--- src/rtl/lenet_pkg.sv ---
// Shared LeNet constants: element width, layer-1 feature-map geometry and
// the sequencer state encoding.
package lenet_pkg;

  localparam int BITWIDTH   = 32;
  localparam int CH1        = 2;
  localparam int H1         = 28;
  localparam int W1         = 28;
  localparam int FM1_SIZE   = CH1 * H1 * W1;
  localparam int FM1_ADDR_W = $clog2(FM1_SIZE);

  typedef enum logic [1:0] {
    IDLE,
    RUN,
    DRAIN,
    DONE
  } seq_state_e;

endpackage

--- src/rtl/relu_out_fifo.sv ---
// Small output skid FIFO of packed {addr, data} entries; a push and a pop in
// the same cycle are both honoured, even when full.
module relu_out_fifo #(
  parameter int DEPTH = 2,
  parameter int W     = 8
) (
  input  logic                         clk,
  input  logic                         rst_n,
  input  logic                         push_i,
  input  logic [W-1:0]                 data_i,
  input  logic                         pop_i,
  output logic [W-1:0]                 head_o,
  output logic                         empty_o,
  output logic [$clog2(DEPTH+1)-1:0]   occ_o
);

  localparam int PTR_W = (DEPTH > 1) ? $clog2(DEPTH) : 1;
  localparam int OCC_W = $clog2(DEPTH + 1);

  logic [DEPTH-1:0][W-1:0] mem_q;
  logic [PTR_W-1:0]        wptr_q, rptr_q;
  logic [OCC_W-1:0]        occ_q;
  logic                    do_push, do_pop;

  function automatic logic [PTR_W-1:0] inc(input logic [PTR_W-1:0] p);
    return (p == PTR_W'(DEPTH - 1)) ? '0 : p + 1'b1;
  endfunction

  assign empty_o = (occ_q == '0);
  assign do_pop  = pop_i && !empty_o;
  assign do_push = push_i && ((occ_q != OCC_W'(DEPTH)) || do_pop);
  assign head_o  = mem_q[rptr_q];
  assign occ_o   = occ_q;

  always_ff @(posedge clk or negedge rst_n) begin
    if (!rst_n) begin
      mem_q  <= '0;
      wptr_q <= '0;
      rptr_q <= '0;
      occ_q  <= '0;
    end else begin
      if (do_push) begin
        mem_q[wptr_q] <= data_i;
        wptr_q        <= inc(wptr_q);
      end
      if (do_pop) rptr_q <= inc(rptr_q);
      occ_q <= occ_q + OCC_W'(do_push) - OCC_W'(do_pop);
    end
  end

endmodule

--- src/rtl/relu_layer_sequencer.sv ---
// Streams a CHANNELS x HEIGHT x WIDTH map from the source buffer through ReLU
// into the destination buffer, with write backpressure and a clamp counter.
module relu_layer_sequencer #(
  parameter int BITWIDTH   = lenet_pkg::BITWIDTH,
  parameter int CHANNELS   = lenet_pkg::CH1,
  parameter int HEIGHT     = lenet_pkg::H1,
  parameter int WIDTH      = lenet_pkg::W1,
  parameter int ADDR_W     = lenet_pkg::FM1_ADDR_W,
  parameter int FIFO_DEPTH = 2
) (
  input  logic                clk,
  input  logic                rst_n,
  input  logic                start,
  output logic                busy,
  output logic                done,
  output logic                rd_en,
  output logic [ADDR_W-1:0]   rd_addr,
  input  logic [BITWIDTH-1:0] rd_data,
  output logic                wr_en,
  input  logic                wr_ready,
  output logic [ADDR_W-1:0]   wr_addr,
  output logic [BITWIDTH-1:0] wr_data,
  output logic [ADDR_W-1:0]   neg_count
);
  import lenet_pkg::*;

  localparam int N     = CHANNELS * HEIGHT * WIDTH;
  localparam int OCC_W = $clog2(FIFO_DEPTH + 1);
  localparam int ENT_W = ADDR_W + BITWIDTH;
  localparam logic [ADDR_W-1:0] LAST = ADDR_W'(N - 1);

  seq_state_e          state_q, state_d;
  logic [ADDR_W-1:0]   rd_cnt_q, rd_cnt_d;
  logic [ADDR_W-1:0]   rd_addr_q;
  logic                inflight_q;
  logic [ADDR_W-1:0]   neg_q, neg_d;
  logic                issue, room, pop, push, fifo_empty, drained;
  logic [OCC_W-1:0]    occ;
  logic [ENT_W-1:0]    head;
  logic [BITWIDTH-1:0] relu;

  assign push = inflight_q;
  assign relu = rd_data[BITWIDTH-1] ? '0 : rd_data;
  assign pop  = wr_en && wr_ready;
  // Reserve a slot for every read still in flight so the FIFO never overflows.
  assign room = (int'(occ) + int'(inflight_q)) < (FIFO_DEPTH + int'(pop));
  // FIFO will be empty after this edge; lets done follow the last write directly.
  assign drained = (occ == '0) || ((occ == OCC_W'(1)) && pop);

  always_comb begin
    state_d  = state_q;
    rd_cnt_d = rd_cnt_q;
    neg_d    = neg_q;
    issue    = 1'b0;
    if (push && rd_data[BITWIDTH-1]) neg_d = neg_q + 1'b1;
    unique case (state_q)
      IDLE: if (start) begin
        state_d  = RUN;
        rd_cnt_d = '0;
        neg_d    = '0;
      end
      RUN: begin
        issue = room;
        if (issue) begin
          rd_cnt_d = rd_cnt_q + 1'b1;
          if (rd_cnt_q == LAST) state_d = DRAIN;
        end
      end
      DRAIN: if (!inflight_q && drained) state_d = DONE;
      DONE:  state_d = IDLE;
      default: state_d = IDLE;
    endcase
  end

  always_ff @(posedge clk or negedge rst_n) begin
    if (!rst_n) begin
      state_q    <= IDLE;
      rd_cnt_q   <= '0;
      rd_addr_q  <= '0;
      inflight_q <= 1'b0;
      neg_q      <= '0;
    end else begin
      state_q    <= state_d;
      rd_cnt_q   <= rd_cnt_d;
      neg_q      <= neg_d;
      inflight_q <= issue;
      if (issue) rd_addr_q <= rd_cnt_q;
    end
  end

  relu_out_fifo #(
    .DEPTH (FIFO_DEPTH),
    .W     (ENT_W)
  ) u_fifo (
    .clk     (clk),
    .rst_n   (rst_n),
    .push_i  (push),
    .data_i  ({rd_addr_q, relu}),
    .pop_i   (pop),
    .head_o  (head),
    .empty_o (fifo_empty),
    .occ_o   (occ)
  );

  assign busy               = (state_q != IDLE);
  assign done               = (state_q == DONE);
  assign rd_en              = issue;
  assign rd_addr            = rd_cnt_q;
  assign wr_en              = !fifo_empty;
  assign {wr_addr, wr_data} = wr_en ? head : '0;
  assign neg_count          = neg_q;

endmodule

--- config.mk ---
export PLATFORM = ihp-sg13g2
export DESIGN_NAME = relu_layer_sequencer
export DESIGN_NICKNAME = d
export VERILOG_FILES = /design/src/rtl/lenet_pkg.sv /design/src/rtl/relu_out_fifo.sv /design/src/rtl/relu_layer_sequencer.sv
export SDC_FILE = /design/constraint.sdc
export NUM_CORES = 1
export LEC_CHECK = 0
export BUFFER_PORTS_ARGS = -buffer_cell sg13g2_buf_4
export CORE_MARGIN = 20
export CORE_UTILIZATION = 61
export CTS_BUF_LIST = sg13g2_buf_16
export CTS_CLUSTER_DIAMETER = 80
export DETAILED_ROUTE_END_ITERATION = 10
export GPL_ROUTABILITY_DRIVEN = 0
export PLACE_DENSITY = 0.85
export SYNTH_ARGS = -nofsm -noshare
export SYNTH_HDL_FRONTEND = slang
export SYNTH_SLANG_ARGS = --single-unit
--- constraint.sdc ---
create_clock -name clk -period 3.05 [get_ports clk]
set_input_delay 0.4575 -clock clk [delete_from_list [all_inputs] [get_ports clk]]
set_output_delay 0.4575 -clock clk [all_outputs]
set_load 0.01 [all_outputs]
--- ihp-sg13g2_excerpts/config.mk ---
# Some lines of ihp-sg13g2/config.mk
# A value set with ?= is a default, which the design's own settings replace.
export DONT_USE_CELLS += \
sg13g2_lgcp_1 \
sg13g2_sighold \
sg13g2_slgcp_1 \
sg13g2_dfrbp_2
export CORE_MARGIN ?= 17.5
export PLACE_DENSITY ?= 0.65
export MIN_ROUTING_LAYER    ?= Metal2
export MAX_ROUTING_LAYER    ?= Metal5
--- ihp-sg13g2_excerpts/tech.lef ---
# Some lines of ihp-sg13g2/lef/sg13g2_tech.lef
LAYER Metal2
  TYPE ROUTING ;
  DIRECTION VERTICAL ;
  PITCH 0.48 ;
  WIDTH 0.20 ;
END Metal2
LAYER Metal3
  TYPE ROUTING ;
  DIRECTION HORIZONTAL ;
  PITCH 0.42 ;
  WIDTH 0.20 ;
END Metal3
LAYER Metal4
  TYPE ROUTING ;
  DIRECTION VERTICAL ;
  PITCH 0.48 ;
  WIDTH 0.20 ;
END Metal4
LAYER Metal5
  TYPE ROUTING ;
  DIRECTION HORIZONTAL ;
  PITCH 0.42 ;
  WIDTH 0.20 ;
END Metal5
# Some lines of ihp-sg13g2/lef/sg13g2_stdcell.lef
SITE CoreSite
  CLASS CORE ;
  SIZE 0.48 BY 3.78 ;
END CoreSite
--- ihp-sg13g2_excerpts/setRC.tcl ---
# Some lines of ihp-sg13g2/setRC.tcl
# Resistance in kohm and capacitance in pF, per um of wire. Final timing uses extracted values instead.
set_layer_rc -layer Metal2 -resistance 2.53519E-03 -capacitance 1.69121E-04
set_layer_rc -layer Metal3 -resistance 1.54329E-03 -capacitance 1.82832E-04
set_layer_rc -layer Metal4 -resistance 6.31424E-04 -capacitance 1.66454E-04
set_layer_rc -layer Metal5 -resistance 6.84051E-04 -capacitance 8.57431E-05
set_wire_rc -signal -resistance 2.07259E-03 -capacitance 1.73072E-04
set_wire_rc -clock -resistance 2.48603E-03 -capacitance 1.44812E-04
--- ihp-sg13g2_excerpts/cells.lib ---
/* Excerpt of the cell library that the flow read, with its values unchanged. It holds, for a
   selection of cell families, the type with the most instances after synthesis of run 1. Some cells
   of the worst setup path after layout of run 1 are included. Delay tables are given for some arcs
   of that path. Other cells, attributes and tables are omitted. */
/* ihp-sg13g2/lib/sg13g2_stdcell_typ_1p20V_25C.lib */
library (sg13g2_stdcell_typ_1p20V_25C) {
  delay_model : table_lookup;
  capacitive_load_unit (1,pf);
  leakage_power_unit : "1pW";
  time_unit : "1ns";
  voltage_unit : "1V";
  input_threshold_pct_fall : 50;
  input_threshold_pct_rise : 50;
  nom_temperature : 25;
  nom_voltage : 1.2;
  output_threshold_pct_fall : 50;
  output_threshold_pct_rise : 50;
  slew_lower_threshold_pct_fall : 20;
  slew_lower_threshold_pct_rise : 20;
  slew_upper_threshold_pct_fall : 80;
  slew_upper_threshold_pct_rise : 80;
  operating_conditions (sg13g2_stdcell_typ_1p20V_25C) {
    process : 1;
    temperature : 25;
    voltage : 1.2;
  }
  lu_table_template (TIMING_DELAY_7x7ds1) {
    variable_1 : input_net_transition;
    variable_2 : total_output_net_capacitance;
  }
  cell (sg13g2_a21oi_1) {
    area : 9.072;
    cell_leakage_power : 114.477;
    pin (Y) {
      direction : "output";
      function : "!((A1*A2)+B1)";
    }
    pin (A1) {
      direction : "input";
      capacitance : 0.00301392;
    }
    pin (A2) {
      direction : "input";
      capacitance : 0.00304949;
    }
    pin (B1) {
      direction : "input";
      capacitance : 0.00287829;
    }
  }
  cell (sg13g2_buf_4) {
    area : 14.5152;
    pin (X) {
      direction : "output";
      function : "A";
      timing () {
        related_pin : "A";
        timing_sense : positive_unate;
        timing_type : combinational;
        cell_fall (TIMING_DELAY_7x7ds1) {
          index_1 ("0.0186, 0.0966, 0.174, 0.3294, 0.6408, 1.263, 2.5074");
          index_2 ("0.001, 0.0936, 0.156, 0.2592, 0.432, 0.72, 1.2");
          values ( \
            "0.0624446, 0.126646, 0.162059, 0.219971, 0.3164, 0.47678, 0.744084", \
            "0.0998451, 0.165055, 0.200625, 0.258456, 0.354944, 0.515315, 0.782426", \
            "0.124525, 0.191821, 0.227359, 0.285247, 0.381483, 0.541902, 0.809068", \
            "0.159644, 0.231784, 0.267445, 0.325087, 0.421314, 0.581694, 0.848629", \
            "0.206049, 0.287523, 0.324136, 0.381138, 0.476863, 0.636349, 0.903047", \
            "0.260422, 0.356317, 0.393672, 0.451581, 0.546171, 0.704788, 0.970741", \
            "0.316414, 0.433542, 0.476436, 0.536923, 0.632485, 0.792146, 1.05667" \
          );
        }
      }
    }
    pin (A) {
      direction : "input";
      capacitance : 0.00370215;
    }
  }
  cell (sg13g2_dfrbpq_1) {
    area : 48.9888;
    cell_leakage_power : 510.516;
    pin (Q) {
      direction : "output";
      function : "IQ";
      timing () {
        related_pin : "CLK";
        timing_sense : non_unate;
        timing_type : rising_edge;
        cell_fall (TIMING_DELAY_7x7ds1) {
          index_1 ("0.0186, 0.0966, 0.174, 0.3294, 0.6408, 1.263, 2.5074");
          index_2 ("0.001, 0.0234, 0.039, 0.0648, 0.108, 0.18, 0.3");
          values ( \
            "0.154285, 0.209118, 0.243731, 0.300859, 0.396453, 0.555453, 0.820278", \
            "0.191894, 0.246853, 0.281603, 0.338701, 0.434144, 0.593605, 0.857955", \
            "0.217177, 0.272107, 0.306819, 0.363899, 0.459339, 0.618299, 0.883161", \
            "0.253708, 0.308658, 0.343414, 0.400468, 0.495945, 0.654813, 0.919667", \
            "0.304544, 0.359502, 0.394272, 0.451322, 0.546755, 0.705678, 0.97054", \
            "0.373717, 0.428682, 0.463415, 0.520528, 0.615938, 0.774976, 1.03977", \
            "0.460282, 0.51517, 0.549932, 0.607023, 0.702482, 0.861511, 1.12629" \
          );
        }
      }
    }
    pin (CLK) {
      direction : "input";
      capacitance : 0.00276968;
    }
    pin (D) {
      direction : "input";
      capacitance : 0.00141962;
    }
    pin (RESET_B) {
      direction : "input";
      capacitance : 0.00508666;
    }
    ff (IQ,IQN) {
      clear : "RESET_B'";
      clocked_on : "CLK";
      next_state : "D";
    }
  }
  cell (sg13g2_mux2_1) {
    area : 18.144;
    cell_leakage_power : 246.339;
    pin (X) {
      direction : "output";
      function : "(!S*A0)+(S*A1)";
    }
    pin (A0) {
      direction : "input";
      capacitance : 0.00278055;
    }
    pin (A1) {
      direction : "input";
      capacitance : 0.00288461;
    }
    pin (S) {
      direction : "input";
      capacitance : 0.00505031;
    }
  }
  cell (sg13g2_nand2_1) {
    area : 7.2576;
    cell_leakage_power : 81.2456;
    pin (Y) {
      direction : "output";
      function : "!(A*B)";
    }
    pin (A) {
      direction : "input";
      capacitance : 0.00288593;
    }
    pin (B) {
      direction : "input";
      capacitance : 0.00297812;
    }
  }
  cell (sg13g2_nor2_1) {
    area : 7.2576;
    pin (Y) {
      direction : "output";
      function : "!(A+B)";
      timing () {
        related_pin : "A";
        timing_sense : negative_unate;
        timing_type : combinational;
        cell_rise (TIMING_DELAY_7x7ds1) {
          index_1 ("0.0186, 0.0966, 0.174, 0.3294, 0.6408, 1.263, 2.5074");
          index_2 ("0.001, 0.0234, 0.039, 0.0648, 0.108, 0.18, 0.3");
          values ( \
            "0.0419479, 0.172917, 0.262696, 0.410879, 0.65908, 1.07259, 1.76256", \
            "0.0656106, 0.20404, 0.294121, 0.442904, 0.691418, 1.10509, 1.79543", \
            "0.078468, 0.231196, 0.322426, 0.471306, 0.720053, 1.13415, 1.82326", \
            "0.0942048, 0.278964, 0.376611, 0.528871, 0.778382, 1.19248, 1.88214", \
            "0.113173, 0.354733, 0.468592, 0.635964, 0.89528, 1.31255, 2.0027", \
            "0.138483, 0.462657, 0.607311, 0.806095, 1.09842, 1.54006, 2.23976", \
            "0.171975, 0.607649, 0.801928, 1.06065, 1.41535, 1.92632, 2.68189" \
          );
        }
      }
    }
    pin (A) {
      direction : "input";
      capacitance : 0.00304068;
    }
    pin (B) {
      direction : "input";
      capacitance : 0.00291906;
    }
  }
  cell (sg13g2_nor2b_1) {
    area : 9.072;
    cell_leakage_power : 130.258;
    pin (Y) {
      direction : "output";
      function : "!(A+!B_N)";
    }
    pin (A) {
      direction : "input";
      capacitance : 0.00292348;
    }
    pin (B_N) {
      direction : "input";
      capacitance : 0.00226593;
    }
  }
}
== Yosys cells after proc, flatten, opt, wreduce, memory -nomap -nowiden ==
Cells that the tools add are included.

* Register bits after elaboration: 126
* Latch bits: 0
* RAM bits: 0
* ROM bits: 0
* Bits of input ports: 36
* Output and inout bits: 69
* Word-level logic and storage cells: 70
* Memories: 0

* Add/subtract/negate cells: 8
* Multipliers: 0
* Div/mod/pow operators: 0
* $lt $le $gt $ge: 4
* Equality and inequality tests: 10
* Shift-type cells: 0
* Muxes and demuxes: 21
* Bitwise operators: 0
* Reduce and logical (&&, ||, !) cells: 17

{| class="wikitable"
|+ Operators by type and width
! kind !! count
|-
| $mux W43 || 4
|-
| $bwmux W86 || 1
|-
| $mux W11 || 5
|-
| $demux W43 S1 || 1
|-
| $mux W31 || 1
|-
| $add A11 B1 Y11 const B || 2
|-
| $pmux W11 S2 || 1
|-
| $eq A11 B11 Y1 const B || 1
|-
| $ne A2 B2 Y1 const B || 5
|-
| $mux W2 || 4
|-
| $pmux W2 S4 || 1
|-
| $logic_and A1 B1 Y1 || 7
|-
| $eq A2 B1 Y1 const B || 2
|-
| $eq A2 B2 Y1 const B || 2
|-
| $logic_not A2 Y1 || 2
|-
| $lt A1 B2 Y1 const B || 2
|-
| $reduce_and A4 Y1 || 1
|-
| $reduce_bool A2 Y1 || 2
|-
| $add A2 B1 Y3 || 1
|-
| $add A2 B1 Y3 const A || 1
|-
| $lt A3 B3 Y1 || 1
|-
| $mux W1 || 3
|-
| $reduce_and A3 Y1 || 1
|-
| $add A1 B1 Y1 const B || 2
|-
| 5 further kinds || 7
|}

== Longest topological paths before layout ==
Gate-level depths: netlist of run 1.

* Depth after elaboration: 8
* Depth in mapped cells: 7
* Gate-level depth less buffers: 4

== Modules after synthesis ==
From an unflattened synthesis of run 1, not the netlist that was laid out.

* Cells, all modules: 651
* Area, all modules: 12444.9 um2

{| class="wikitable"
|+ Modules (own cells, without submodules)
! module !! times used !! cells each !! area an instance (um2) !! sequential area each (um2)
|-
| relu_out_fifo || 1 || 392 || 8489.5 || 4409.0
|-
| relu_layer_sequencer || 1 || 259 || 3955.4 || 1763.6
|}

== Least setup slack after synthesis of run 1 ==
No wires, ideal clock.

* Kind: input port to output port
* From: input port wr_ready
* To: output port rd_en
* Arrival time: 0.981 ns
* Slack: 1.611 ns
* Cell stages on the path: 6
* Path buffers: 2
* Path through: nand2b_1 -> a21o_1 -> buf_4 -> nand2_2 -> buf_8 -> inv_1

* Word-level cells in the longest chain between the ends: 4

{| class="wikitable"
|+ Ends and longest elaborated chain
! element !! RTL line !! RTL
|-
| from (decl) || relu_layer_sequencer.sv:20 || <nowiki>input logic wr_ready,</nowiki>
|-
| $logic_and A1 B1 Y1 || relu_layer_sequencer.sv:44 || <nowiki>assign pop = wr_en && wr_ready;</nowiki>
|-
| $add A2 B1 Y3 || relu_layer_sequencer.sv:46 || <nowiki>assign room = (int'(occ) + int'(inflight_q)) < (FIFO_DEPTH + int'(pop));</nowiki>
|-
| $lt A3 B3 Y1 || relu_layer_sequencer.sv:46 ||
|-
| $mux W1 || relu_layer_sequencer.sv:56 || <nowiki>unique case (state_q)</nowiki>
|-
| to (decl) || relu_layer_sequencer.sv:16 || <nowiki>output logic rd_en,</nowiki>
|}

Every way passes these cells.

== Final worst setup path of run 1 ==
* From: register u_fifo.occ_q[1], in the netlist u_fifo.occ_o[1]
* To: output port wr_data[1]

* Word-level cells in the longest chain between the ends: 2

{| class="wikitable"
|+ Ends and longest elaborated chain
! element !! RTL line !! RTL
|-
| from (decl) || relu_out_fifo.sv:22 || <nowiki>logic [OCC_W-1:0] occ_q;</nowiki>
|-
| from (signal assigned) || relu_out_fifo.sv:47 || <nowiki>occ_q <= occ_q + OCC_W'(do_push) - OCC_W'(do_pop);</nowiki>
|-
| $logic_not A2 Y1 || relu_out_fifo.sv:29 || <nowiki>assign empty_o = (occ_q == '0);</nowiki>
|-
| $mux W43 || relu_layer_sequencer.sv:110 || <nowiki>assign {wr_addr, wr_data} = wr_en ? head : '0;</nowiki>
|-
| to (decl) || relu_layer_sequencer.sv:22 || <nowiki>output logic [BITWIDTH-1:0] wr_data,</nowiki>
|}

Every way passes these cells.

== Use of the excerpt's cells after synthesis of run 1 ==
{| class="wikitable"
|+ Cells by type
! cell !! count !! area (um2)
|-
| dfrbpq_1 || 124 || 6074.6
|-
| mux2_1 || 95 || 1723.7
|-
| a21oi_1 || 52 || 471.7
|-
| nand2_1 || 51 || 370.1
|-
| nor2b_1 || 32 || 290.3
|-
| nor2_1 || 21 || 152.4
|-
| buf_4 || 13 || 188.7
|-
| types not in the excerpt (25) || 190 || 1961.3
|-
| total || 578 || 11232.8
|}

== Cell delays on the worst setup path of the routed design of run 1 ==
Loads are pin plus wire capacitance. Wire resistance can move a delay away from a plain table lookup.

* Kind: flip-flop to output port
* Launch clock arrival: 0.2831 ns

{| class="wikitable"
|+ Arcs
! cell !! pins !! edge in and out !! input wire delay (ns) !! slew at the input (ns) !! load capacitance (pF) !! arc delay (ns)
|-
| dfrbpq_1 || CLK->Q || rise->fall || 0.0000 || 0.0207 || 0.0341 || 0.2335
|-
| nor2_1 || A->Y || fall->rise || 0.0002 || 0.1098 || 0.0359 || 0.2809
|-
| buf_1 || A->X || rise->rise || 0.0004 || 0.3058 || 0.0258 || 0.2044
|-
| buf_1 || A->X || rise->rise || 0.0003 || 0.1131 || 0.0303 || 0.1729
|-
| buf_1 || A->X || rise->rise || 0.0005 || 0.1296 || 0.0371 || 0.1965
|-
| a21oi_1 || B1->Y || rise->fall || 0.0003 || 0.1568 || 0.0066 || 0.0766
|-
| buf_4 || A->X || fall->fall || 0.0001 || 0.0614 || 0.0157 || 0.0932
|}

* Arrival time: 1.5432 ns
* Required time: 2.5925 ns
* Slack: 1.0493 ns

==> results of run 1 <==
[area by class of cell]
class / instances / share of cell area (%)
tie: 1 / 0.0489
clock buffer: 49 / 15.0
timing repair buffer: 167 / 13.2
inverter: 21 / 0.769
sequential: 124 / 40.9
multi-input combinational: 385 / 30.0
clock inverter: 4 / 0.147
[per-layer routing]
metal	GRT usage, %	part of all wire (%)
Metal2	28.9	53
Metal3	15.2	41
Metal4	0.353	5.4
Metal5	0	0.091
[final timing paths]
kind                                       from                to  slack (ns)
worst min register to register    u_fifo.wptr_q     u_fifo.wptr_q        0.31
min in group asynchronous                 rst_n      neg_count[8]        0.38
worst max-delay path            u_fifo.occ_o[1]        wr_data[1]        1.05
worst max register to register  u_fifo.occ_o[1]  u_fifo.mem_q[79]        1.34
worst min-delay path              u_fifo.wptr_q     u_fifo.wptr_q        0.31
max in group asynchronous                 rst_n  u_fifo.mem_q[41]        1.69
[synthesized netlist by cell type (6+ instances only)]
master | instances | share of area [%]
a21oi_1 | 52 | 4.2
a221oi_1 | 6 | 0.78
buf_1 | 24 | 1.6
buf_4 | 13 | 1.7
buf_8 | 9 | 1.9
dfrbpq_1 | 124 | 54
inv_1 | 21 | 1.0
mux2_1 | 95 | 15
nand2_1 | 51 | 3.3
nand2b_1 | 48 | 3.9
nand3_1 | 8 | 0.65
nand4_1 | 10 | 0.97
nor2_1 | 21 | 1.4
nor2b_1 | 32 | 2.6
nor3_1 | 6 | 0.48
nor4_1 | 6 | 0.58
o21ai_1 | 7 | 0.57
xnor2_1 | 8 | 1.0
[sequential cells by signal, indices dropped and copies added (netlist names)]
name,cells
u_fifo.rptr_q,1
rd_addr,11
inflight_q,1
u_fifo.wptr_q,1
u_fifo.occ_o,2
neg_count,11
u_fifo.mem_q,84
state_q,2
rd_addr_q,11
[cell usage in the layout, fill, tap and decap left out, types with 2 or more instances in the layout]
cell type / n
a21o_1: 4
a21oi_1: 52
a221oi_1: 6
a22oi_1: 3
and2_1: 4
and3_1: 3
and4_1: 4
buf_1: 62
buf_16: 49
buf_2: 2
buf_4: 103
dfrbpq_1: 124
inv_1: 25
mux2_1: 95
nand2_1: 51
nand2b_1: 48
nand3_1: 8
nand3b_1: 3
nand4_1: 10
nor2_1: 21
nor2b_1: 32
nor3_1: 6
nor4_1: 6
o21ai_1: 7
or3_1: 5
xnor2_1: 8
xor2_1: 5
[power groups by stage]
stage,registers [mW],clock network (mW),logic [mW]
floorplan,3.42,0,1.70
global placement,3.53,0,2.35
detailed placement,3.56,0,2.42
CTS,3.58,3.10,2.52
global route,3.64,3.18,2.71
finish,3.58,3.10,2.52
[cell families after synthesis]
logic type,synth area share (%)
AO/OA/AOI/OAI,6.41
XOR/XNOR,1.68
buffers and inverters,6.22
flip-flops,54.1
multiplexers,15.3
other,0.0646
AND/OR/NAND/NOR,16.2
==> impl_results.md, run 1 <==
* Status: complete, but fails checks
* Failing checks: fanout limit
* Area of the multi-input gates at about 4500 um^2
* Peak VDD IR at between 9 and 10 mV
* CTS tree: built
* CTS sink cnt at around 120
* Worst path top cell family by delay: buffers and inverters
* Vias at between 5000 and 6000
* Lkg Pwr at between 300 and 400 nW
* Worst Path Max Fanout at 8
* Vias in the first global route at 5111
* Post-placement cell count at 698
* Slowest stage delay, CP at 0.28 ns
* RSZ-0062 raised after global routing: no
* Final hold slack at roughly 0.31 ns
* Flop pwr share at 38.9%
* DIE AREA at 30900 um^2
* Synth Warn # at 1
* Synth Flop Type: dfrbpq_1
* First-pass DRT Iterations at 6
* Residual DRC at 0
* Root Buffer: buf_16
* Total length of routed Metal3 wires at around 10 mm
* Pin count of the biggest net entering global routing at 17
* Wire per inst at roughly 32 um
* Clk network pwr share at 33.7%
* Max-fanout violation count at 1
* Synth Cell Area at roughly 11000 um^2
* Antenna diode count at 0
* Worst-margin pin slew at 0.473 ns
* Reg2Reg Depth at 6
* Final Non-Filler Cells at 751
* Drt initial violations at 272
* Min-Delay Path Class: reg2reg
* Chip width at about 180 um
* PwrDens at 619 nW/um^2
* Number of H-tree levels at 5
* Tap cells at 0
* Place WS at 1.12 ns
* Final HPWL DP at 15.4 mm
* Final core utilization at 83.0%
* First-pass GRT wire length at about 37 mm
* Syn_nets at 614
* Fillcell total at roughly 530
* Worst hold stages at 1
* Psw at 2.29 mW
* Max Cap Violations at 0
* Synth Area per Inst at 19.4 um^2
* Via-to-Cell Ratio at 6.71
* Design area at between 10000 and 15000 um^2
* Arrival time worst endpoint at between 1.5 and 2 ns
* Part of the cycle the worst path needs at 65.6%
* Ratio of cells with drive above 1 in the final layout at 21.0%
* Seq/Total Area, Yosys at a little over half
* WL Metal4 at 1.30 mm
* Slew HR at 81.1%
* Die H at 176 um
* Crit end category: output port
* Gate power share at 27.3%
* Max-slew violation count at 0
* Skew final at 0.00752 ns
* CP max-delay cell: nor2_1
* Clock transition at path regs at 0.02 ns
* Cell row count at 35
* Synth-to-Final Area Change at 32.3%
* Total track usage at 10.7%
* DP Area at 12600 um^2
* Crit path buffers/inverters at 4
* Crit-path cells: nor2_1, buf_1, buf_1, buf_1, a21oi_1, buf_4
* Initial antenna violation count at 0
* Nets at 785
* P_int at 6.91 mW
* Final Power at 9.20 mW
* I/O Pins at 105
* Endpoints failing setup at 0
* Synthesized instance count at 578
* CTS Buf Count at 49
* Sw frac at about a quarter
* Register Area at 6070 um^2
* Number of hold buffers added after CTS at 0
* FMAX at 500 MHz
* Synth Register Bits at approximately 120
* Crit path depth at 6
* WP data required at between 2 and 3 ns
* I/O Buffers at 103
* Period minus WS final at 2.00 ns
* Core area at 17900 um^2
* DRT Wirelength at 24.1 mm
* Routed Metal2 length at 12.8 mm
* Setup bufs post-CTS at 0
* Max Root-Sink Buffers at 3
* Initial Utilization at 62.7%
* Setup_tns at 0 ns
* Fin. Hold Viols at 0
* Post-DRT Antenna Nets at 0
* Post-cts resize count at 0
* Yosys cell types at 32
* Crit path top cell by count: buf_1
* Worst-Skew Late Latency at 0.28 ns
* Final setup margin at 1.05 ns
* GRT Residual Overflow at 0
* WS Path Type: reg2out
* Startpoint class of the critical path: flip-flop
No activity file was read; power rests on OpenSTA's default activity.
==> inputs of run 2 (changes only) <==
- CORE_UTILIZATION: 61 -> 57
- PLACE_DENSITY: 0.85 -> 0.8
- clock period: 3.05 -> 2 ns (I/O delays scaled with it)
==> run 2 against run 1 <==
The flow still finishes with violations (fanout limit). Highest routed layer is now Metal4. Worst setup slack lost 0.80 ns. Non-clock buffer count grew 6. Clock power grew 51%. Cell count grew 0.80%. Largest power group unchanged. Critical path type unchanged.
==> impl_results.md, run 2 (synthesized netlist as in run 1, its figures left out) <==
* Chip width at 180 um (+2.7%)
* Worst r2r dst: u_fifo.mem_q[79]
* Final hold slack at 0.224 ns (-0.0902 ns)
* FF-to-FF setup slack at 0.58 ns (-0.76 ns)
* Root Buffer: buf_16
* Setup crit start: u_fifo.occ_o[1]
* WS Path Type: reg2out
* Max reg flops at 84 (unchanged)
* Setup_tns at 0 ns (unchanged)
* Die H at 180 um (+2.7%)
* First-pass GRT wire length at 34.9 mm (-6.5%)
* Fin. Hold Viols at 0 (unchanged)
* Largest Register: u_fifo.mem_q
* CTS tree: built
* Total length of routed Metal3 wires at 9.32 mm (-5.9%)
* I/O Pins at 105 (unchanged)
* Post-cts resize count at 0 (unchanged)
* Via-to-Cell Ratio at 6.35 (-5.3%)
* Initial antenna violation count at 0 (unchanged)
* Initial Utilization at 58.9% (-3.8 points)
* First-pass DRT Iterations at 4 (-2)
* Slew HR at 83.1% (+2.0 points)
* Post-DRT Antenna Nets at 0 (unchanged)
* DIE AREA at 32500 um^2 (+5.4%)
* Min-Delay Path Class: in2reg
* Clk network pwr share at 33.6% (about the same)
* Gate power share at 27.3% (about the same)
* Drt initial violations at 279 (+2.6%)
* PwrDens at 931 nW/um^2 (+50%)
* Lkg Pwr at 420 nW (+16%)
* CTS Buf Count at 49 (unchanged)
* Worst Path Max Fanout at 8 (unchanged)
* WP data required at 1.70 ns (-0.89 ns)
* R2r startpoint: u_fifo.occ_o[1]
* CTS sink cnt at 124 (unchanged)
* Startpoint class of the critical path: flip-flop
* Peak VDD IR at 7.91 mV (-14%)
* Period minus WS final at 1.75 ns
* Synth-to-Final Area Change at 33.0%
* Final HPWL DP at 15.7 mm (+2.3%)
* Worst-Skew Late Latency at 0.29 ns (about the same)
* FMAX at 571 MHz
* Place WS at 0.482 ns (-0.640 ns)
* Part of the cycle the worst path needs at about 88%
* Number of H-tree levels at 5 (unchanged)
* Status: complete, but fails checks
* P_int at 10.6 mW (+53%)
* Vias at 4809 (-4.6%)
* Failing checks: fanout limit
* Nets at 791 (+0.76%)
* Vias in the first global route at 5009 (-2.0%)
* Psw at 3.35 mW (+46%)
* Skew final at 0.0176 ns (+0.0101 ns)
* Max-fanout violation count at 1 (unchanged)
* DRT Wirelength at 22.2 mm (-7.6%)
* Cell row count at 36 (+2.9%)
* Clock transition at path regs at 0.02 ns (about the same)
* Residual DRC at 0 (unchanged)
* Commonest non-fill, non-tap cell in the layout: dfrbpq_1
* Setup bufs post-CTS at 0 (unchanged)
* Wire per inst at 29.4 um (-8.3%)
* Crit end category: output port
* Ratio of cells with drive above 1 in the final layout at 21.7% (+0.63 points)
* Most frequent cells in the layout: 124 x dfrbpq_1, 105 x buf_4, 95 x mux2_1
* Max-slew violation count at 0 (unchanged)
* GRT Residual Overflow at 0 (unchanged)
* Pin count of the biggest net entering global routing at 17 (unchanged)
* Routed Metal2 length at 12.2 mm (-4.6%)
* Max Cap Violations at 0 (unchanged)
* Total track usage at 9.21% (-1.5 points)
* Setup crit end: wr_data[22]
* Arrival time worst endpoint at 1.45 ns (-0.09 ns)
* I/O Buffers at 103 (unchanged)
* RSZ-0062 raised after global routing: no
* Worst-margin pin slew at 0.423 ns (-0.0501 ns)
* WL Metal4 at 664 um (-49%)
* Core area at 19100 um^2 (+6.5%)
* Sw frac at 24.0% (-0.85 points)
* Flop pwr share at 39.1% (+0.2 points)
* Tap cells at 0 (unchanged)
* Number of hold buffers added after CTS at 0 (unchanged)
* Fillcell total at 667 (+26%)
* Reg2Reg Depth at 6 (unchanged)
* Endpoints failing setup at 0 (unchanged)
* Max Root-Sink Buffers at 3 (unchanged)
* Final setup margin at 0.248 ns (-0.801 ns)
* Final Power at 13.9 mW (+51%)
* Antenna diode count at 0 (unchanged)
==> run 2: cell types whose count changed in the layout (fill, tap and decap cells not counted) <==
cell | before | now
buf_2 | 2 | 5
buf_8 | 0 | 1
buf_4 | 103 | 105
==> run 2: metal layers <==
metal | global-route usage [%] | vias to the layer above | part of all wire, %
Metal1 | - | 2423 | -
Metal2 | 24.9 | 2248 | 55
Metal3 | 13.3 | 138 | 42
Metal4 | 0.0274 | 0 | 3.0
Metal5 | 0 | - | 0
==> run 2: metrics by stage <==
step                instances  instance area (um^2)  util, %
finish                    757                 14900     78.3
global route              757                 14900     78.3
CTS                       757                 14900     78.3
detailed placement        704                 12700     66.5
global placement          704                 12700     66.5
floorplan                 578                 11200        -
==> run 2: layout make-up <==
class / count / area, um^2 / area share, %
Clock buffer: 49 / 2220 / 14.9
Clock inverter: 4 / 21.8 / 0.146
Inverter: 21 / 114 / 0.765
Multi-Input combinational cell: 385 / 4450 / 29.8
Sequential cell: 124 / 6070 / 40.7
Tie cell: 1 / 7.26 / 0.0486
Timing Repair Buffer: 173 / 2040 / 13.7
==> run 2: worst min-delay path by stage <==
| stage | from | cells past startpoint | end | slack, ns |
|---|---|---|---|---|
| global route | wr_ready | 3 | u_fifo.rptr_q | 0.22 |
| detailed placement | u_fifo.wptr_q | 1 | u_fifo.wptr_q | 0.30 |
| CTS | wr_ready | 3 | u_fifo.rptr_q | 0.22 |
| floorplan | u_fifo.wptr_q | 1 | u_fifo.wptr_q | 0.27 |
| finish | wr_ready | 3 | u_fifo.rptr_q | 0.22 |
| global placement | u_fifo.wptr_q | 1 | u_fifo.wptr_q | 0.28 |
==> run 2: critical path, cell delays in order (launching register included) <==
cell,delay (ns)
dfrbpq_1,0.23
nor2_1,0.36
buf_2,0.21
buf_1,0.19
a21oi_1,0.09
buf_4,0.10
==> run 2: power by group through the flow <==
stage	sequential (mW)	combinational, mW	clock, mW
6_report	5.44	3.80	4.68
5_1_grt	5.52	4.12	4.82
4_1_cts	5.43	3.83	4.69
3_5_place_dp	5.42	3.76	0
3_3_place_gp	5.39	3.65	0
2_1_floorplan	5.22	2.60	0
==> inputs of run 3 (changes only) <==
- RECOVER_POWER: not set -> 100
==> run 3 against run 2 <==
The run still ends with fanout limit unresolved. Clock-buffer cell count unchanged. Sequential share of layout area grew 0.39 points. Die area stayed put. Wire length up 0.40%. Cell count unchanged. Critical path depth down 1. Register-to-register slack got worse by 0.18 ns. Flip-flop and latch count is the same. Critical path type unchanged. Largest cell class unchanged.
==> impl_results.md, run 3 (synthesized netlist as in run 1, its figures left out) <==
* Via-to-Cell Ratio at 6.34 (-0.15%)
* RSZ-0062 raised after global routing: no
* CTS sink cnt at 124 (unchanged)
* Grt Metal3 use at 13.3% (unchanged)
* Endpoints failing setup at 0 (unchanged)
* I/O Pins at 105 (unchanged)
* Worst-margin pin slew at 0.406 ns (-0.0176 ns)
* Slowest stage delay, CP at 0.35 ns (about the same)
* Peak VDD IR at 7.91 mV (about the same)
* Sw frac at 24.0% (-0.027 points)
* Chip width at 180 um (unchanged)
* FMAX at 568 MHz (-0.57%)
* Synth-to-Final Area Change at 31.7%
* Crit path depth at 4 (-1)
* First-pass GRT wire length at 34.9 mm (unchanged)
* Psw at 3.29 mW (-1.7%)
* DRT Wirelength at 22.3 mm (+0.40%)
* Max-slew violation count at 0 (unchanged)
* Setup bufs post-CTS at 0 (unchanged)
* Cell row count at 36 (unchanged)
* Vias in the first global route at 5009 (unchanged)
* Worst path top cell family by delay: buffers and inverters
* Busiest layer in global routing: Metal2
* P_int at 10.4 mW (-1.5%)
* Clk network pwr share at 34.2% (+0.6 points)
* Total track usage at 9.21% (unchanged)
* Worst-Skew Late Latency at 0.29 ns (about the same)
* Gate power share at 26.2% (-1.1 points)
* Max-fanout violation count at 1 (unchanged)
* Max Root-Sink Buffers at 3 (unchanged)
* Setup crit start: u_fifo.occ_o[1]
* Commonest non-fill, non-tap cell in the layout: dfrbpq_1
* Worst r2r dst: u_fifo.mem_q[12]
* Arrival time worst endpoint at 1.46 ns (about the same)
* Min-Delay Path Class: in2reg
* Skew final at 0.0136 ns (-0.00405 ns)
* Period minus WS final at 1.76 ns (+0.0101 ns)
* Part of the cycle the worst path needs at 88.1% (+0.50 points)
* WS Path Type: reg2out
* Post-DRT Antenna Nets at 0 (unchanged)
* Largest Register: u_fifo.mem_q
* Register Area at 6070 um^2 (unchanged)
* Initial Utilization at 58.9% (unchanged)
* Post-cts resize count at 0 (unchanged)
* Flop pwr share at 39.6% (+0.5 points)
* R2r startpoint: u_fifo.occ_o[1]
* Number of hold buffers added after CTS at 0 (unchanged)
* PwrDens at 926 nW/um^2 (-0.63%)
* Worst Path Max Fanout at 8 (unchanged)
* Clock transition at path regs at 0.02 ns (about the same)
* Startpoint class of the critical path: flip-flop
* WP data required at 1.70 ns (about the same)
* I/O Buffers at 103 (unchanged)
* Fillcell total at 686 (+2.8%)
* Wire per inst at 29.5 um (+0.40%)
* Failing checks: fanout limit
* Initial antenna violation count at 0 (unchanged)
* Tap cells at 0 (unchanged)
* Max Cap Violations at 0 (unchanged)
* Antenna diode count at 0 (unchanged)
* Number of H-tree levels at 5 (unchanged)
* Core area at 19100 um^2 (unchanged)
* Metal4 Use GR at 0.0274% (unchanged)
* Status: complete, but fails checks
* Setup crit end: wr_addr[2]
* Max reg flops at 84 (unchanged)
* DIE AREA at 32500 um^2 (unchanged)
* Residual DRC at 0 (unchanged)
* Drt initial violations at 288 (+3.2%)
* Fin. Hold Viols at 0 (unchanged)
* Final Non-Filler Cells at 757 (unchanged)
* Crit end category: output port
* Die H at 180 um (unchanged)
* Crit path buffers/inverters at 2 (-1)
* Root Buffer: buf_16
* Slew HR at 83.8% (+0.70 points)
* Nets at 791 (unchanged)
* CTS Buf Count at 49 (unchanged)
* Ratio of cells with drive above 1 in the final layout at 12.2% (-9.5 points)
* CTS tree: built
* Setup_tns at 0 ns (unchanged)
* Metal2 global-route usage at 24.9% (unchanged)
* Most frequent cells in the layout: 124 x dfrbpq_1, 95 x mux2_1, 82 x buf_1
* Lkg Pwr at 415 nW (-1.2%)
* CP max-delay cell: nor2_1
* First-pass DRT Iterations at 5 (+1)
* Post-placement cell count at 704 (unchanged)
* Reg2Reg Depth at 6 (unchanged)
* Vias at 4802 (-0.15%)
* Crit-path cells: nor2_1, buf_1, a21oi_1, dlygate4sd2_1
* Final HPWL DP at 15.7 mm (unchanged)
* Area of the multi-input gates at 4440 um^2 (-0.33%)
* Pin count of the biggest net entering global routing at 17 (unchanged)
* FF-to-FF setup slack at 0.40 ns (-0.18 ns)
* GRT Residual Overflow at 0 (unchanged)
run 3: cell count changes in the layout (fill, tap and decap cells not counted), sizes merged:
cell	delta
buf	-49
dlygate4sd2	+49
run 3: how the worst min path moves through the flow:
| stage | from | to | slack, ns | cells after the start |
|---|---|---|---|---|
| after floorplan | u_fifo.wptr_q | u_fifo.wptr_q | 0.27 | 1 |
| after global placement | u_fifo.wptr_q | u_fifo.wptr_q | 0.28 | 1 |
| after detailed placement | u_fifo.wptr_q | u_fifo.wptr_q | 0.30 | 1 |
| after CTS | wr_ready | u_fifo.rptr_q | 0.22 | 3 |
| after global routing | wr_ready | u_fifo.rptr_q | 0.22 | 3 |
| final | wr_ready | u_fifo.rptr_q | 0.22 | 3 |
run 3: routing by layer:
metal / wire length (um) / up-vias / share of wire [%]
Metal5: 2 / - / 0.0090
Metal4: 666 / 2 / 3.0
Metal3: 9350 / 143 / 42
Metal2: 12300 / 2235 / 55
Metal1: - / 2422 / -
run 3: cell type report:
class,count,share of cell area (%)
timing repair buffer,173,13.0
tie,1,0.0491
multi-input combinational,385,30.0
clock buffer,49,15.0
clock inverter,4,0.147
sequential,124,41.1
inverter,21,0.773
run 3: power groups by stage:
stage | combinational, mW | clock, mW | sequential, mW
3_3_place_gp | 3.65 | 0 | 5.39
4_1_cts | 3.83 | 4.69 | 5.43
5_1_grt | 3.91 | 4.82 | 5.51
2_1_floorplan | 2.60 | 0 | 5.22
6_report | 3.59 | 4.68 | 5.42
3_5_place_dp | 3.76 | 0 | 5.42
run 3: stage by stage:
step | hold WS, ns | setup slack [ns] | power, mW | cell area [um^2] | utilization [%]
floorplan | 0.271 | 0.876 | 7.82 | 11200 | -
global placement | 0.281 | 0.506 | 9.04 | 12700 | 66.5
detailed placement | 0.304 | 0.482 | 9.18 | 12700 | 66.5
CTS | 0.217 | 0.212 | 14.0 | 14900 | 78.3
global route | 0.221 | 0.100 | 14.2 | 14800 | 77.6
finish | 0.223 | 0.238 | 13.7 | 14800 | 77.6
run 3: worst register-to-register path, stage by stage, from the launching register on:
cell and delay (ns):
dfrbpq_1 0.22, nand2b_1 0.08, o21ai_1 0.11, nor2_1 0.30, buf_1 0.27, buf_1 0.27, mux2_1 0.23
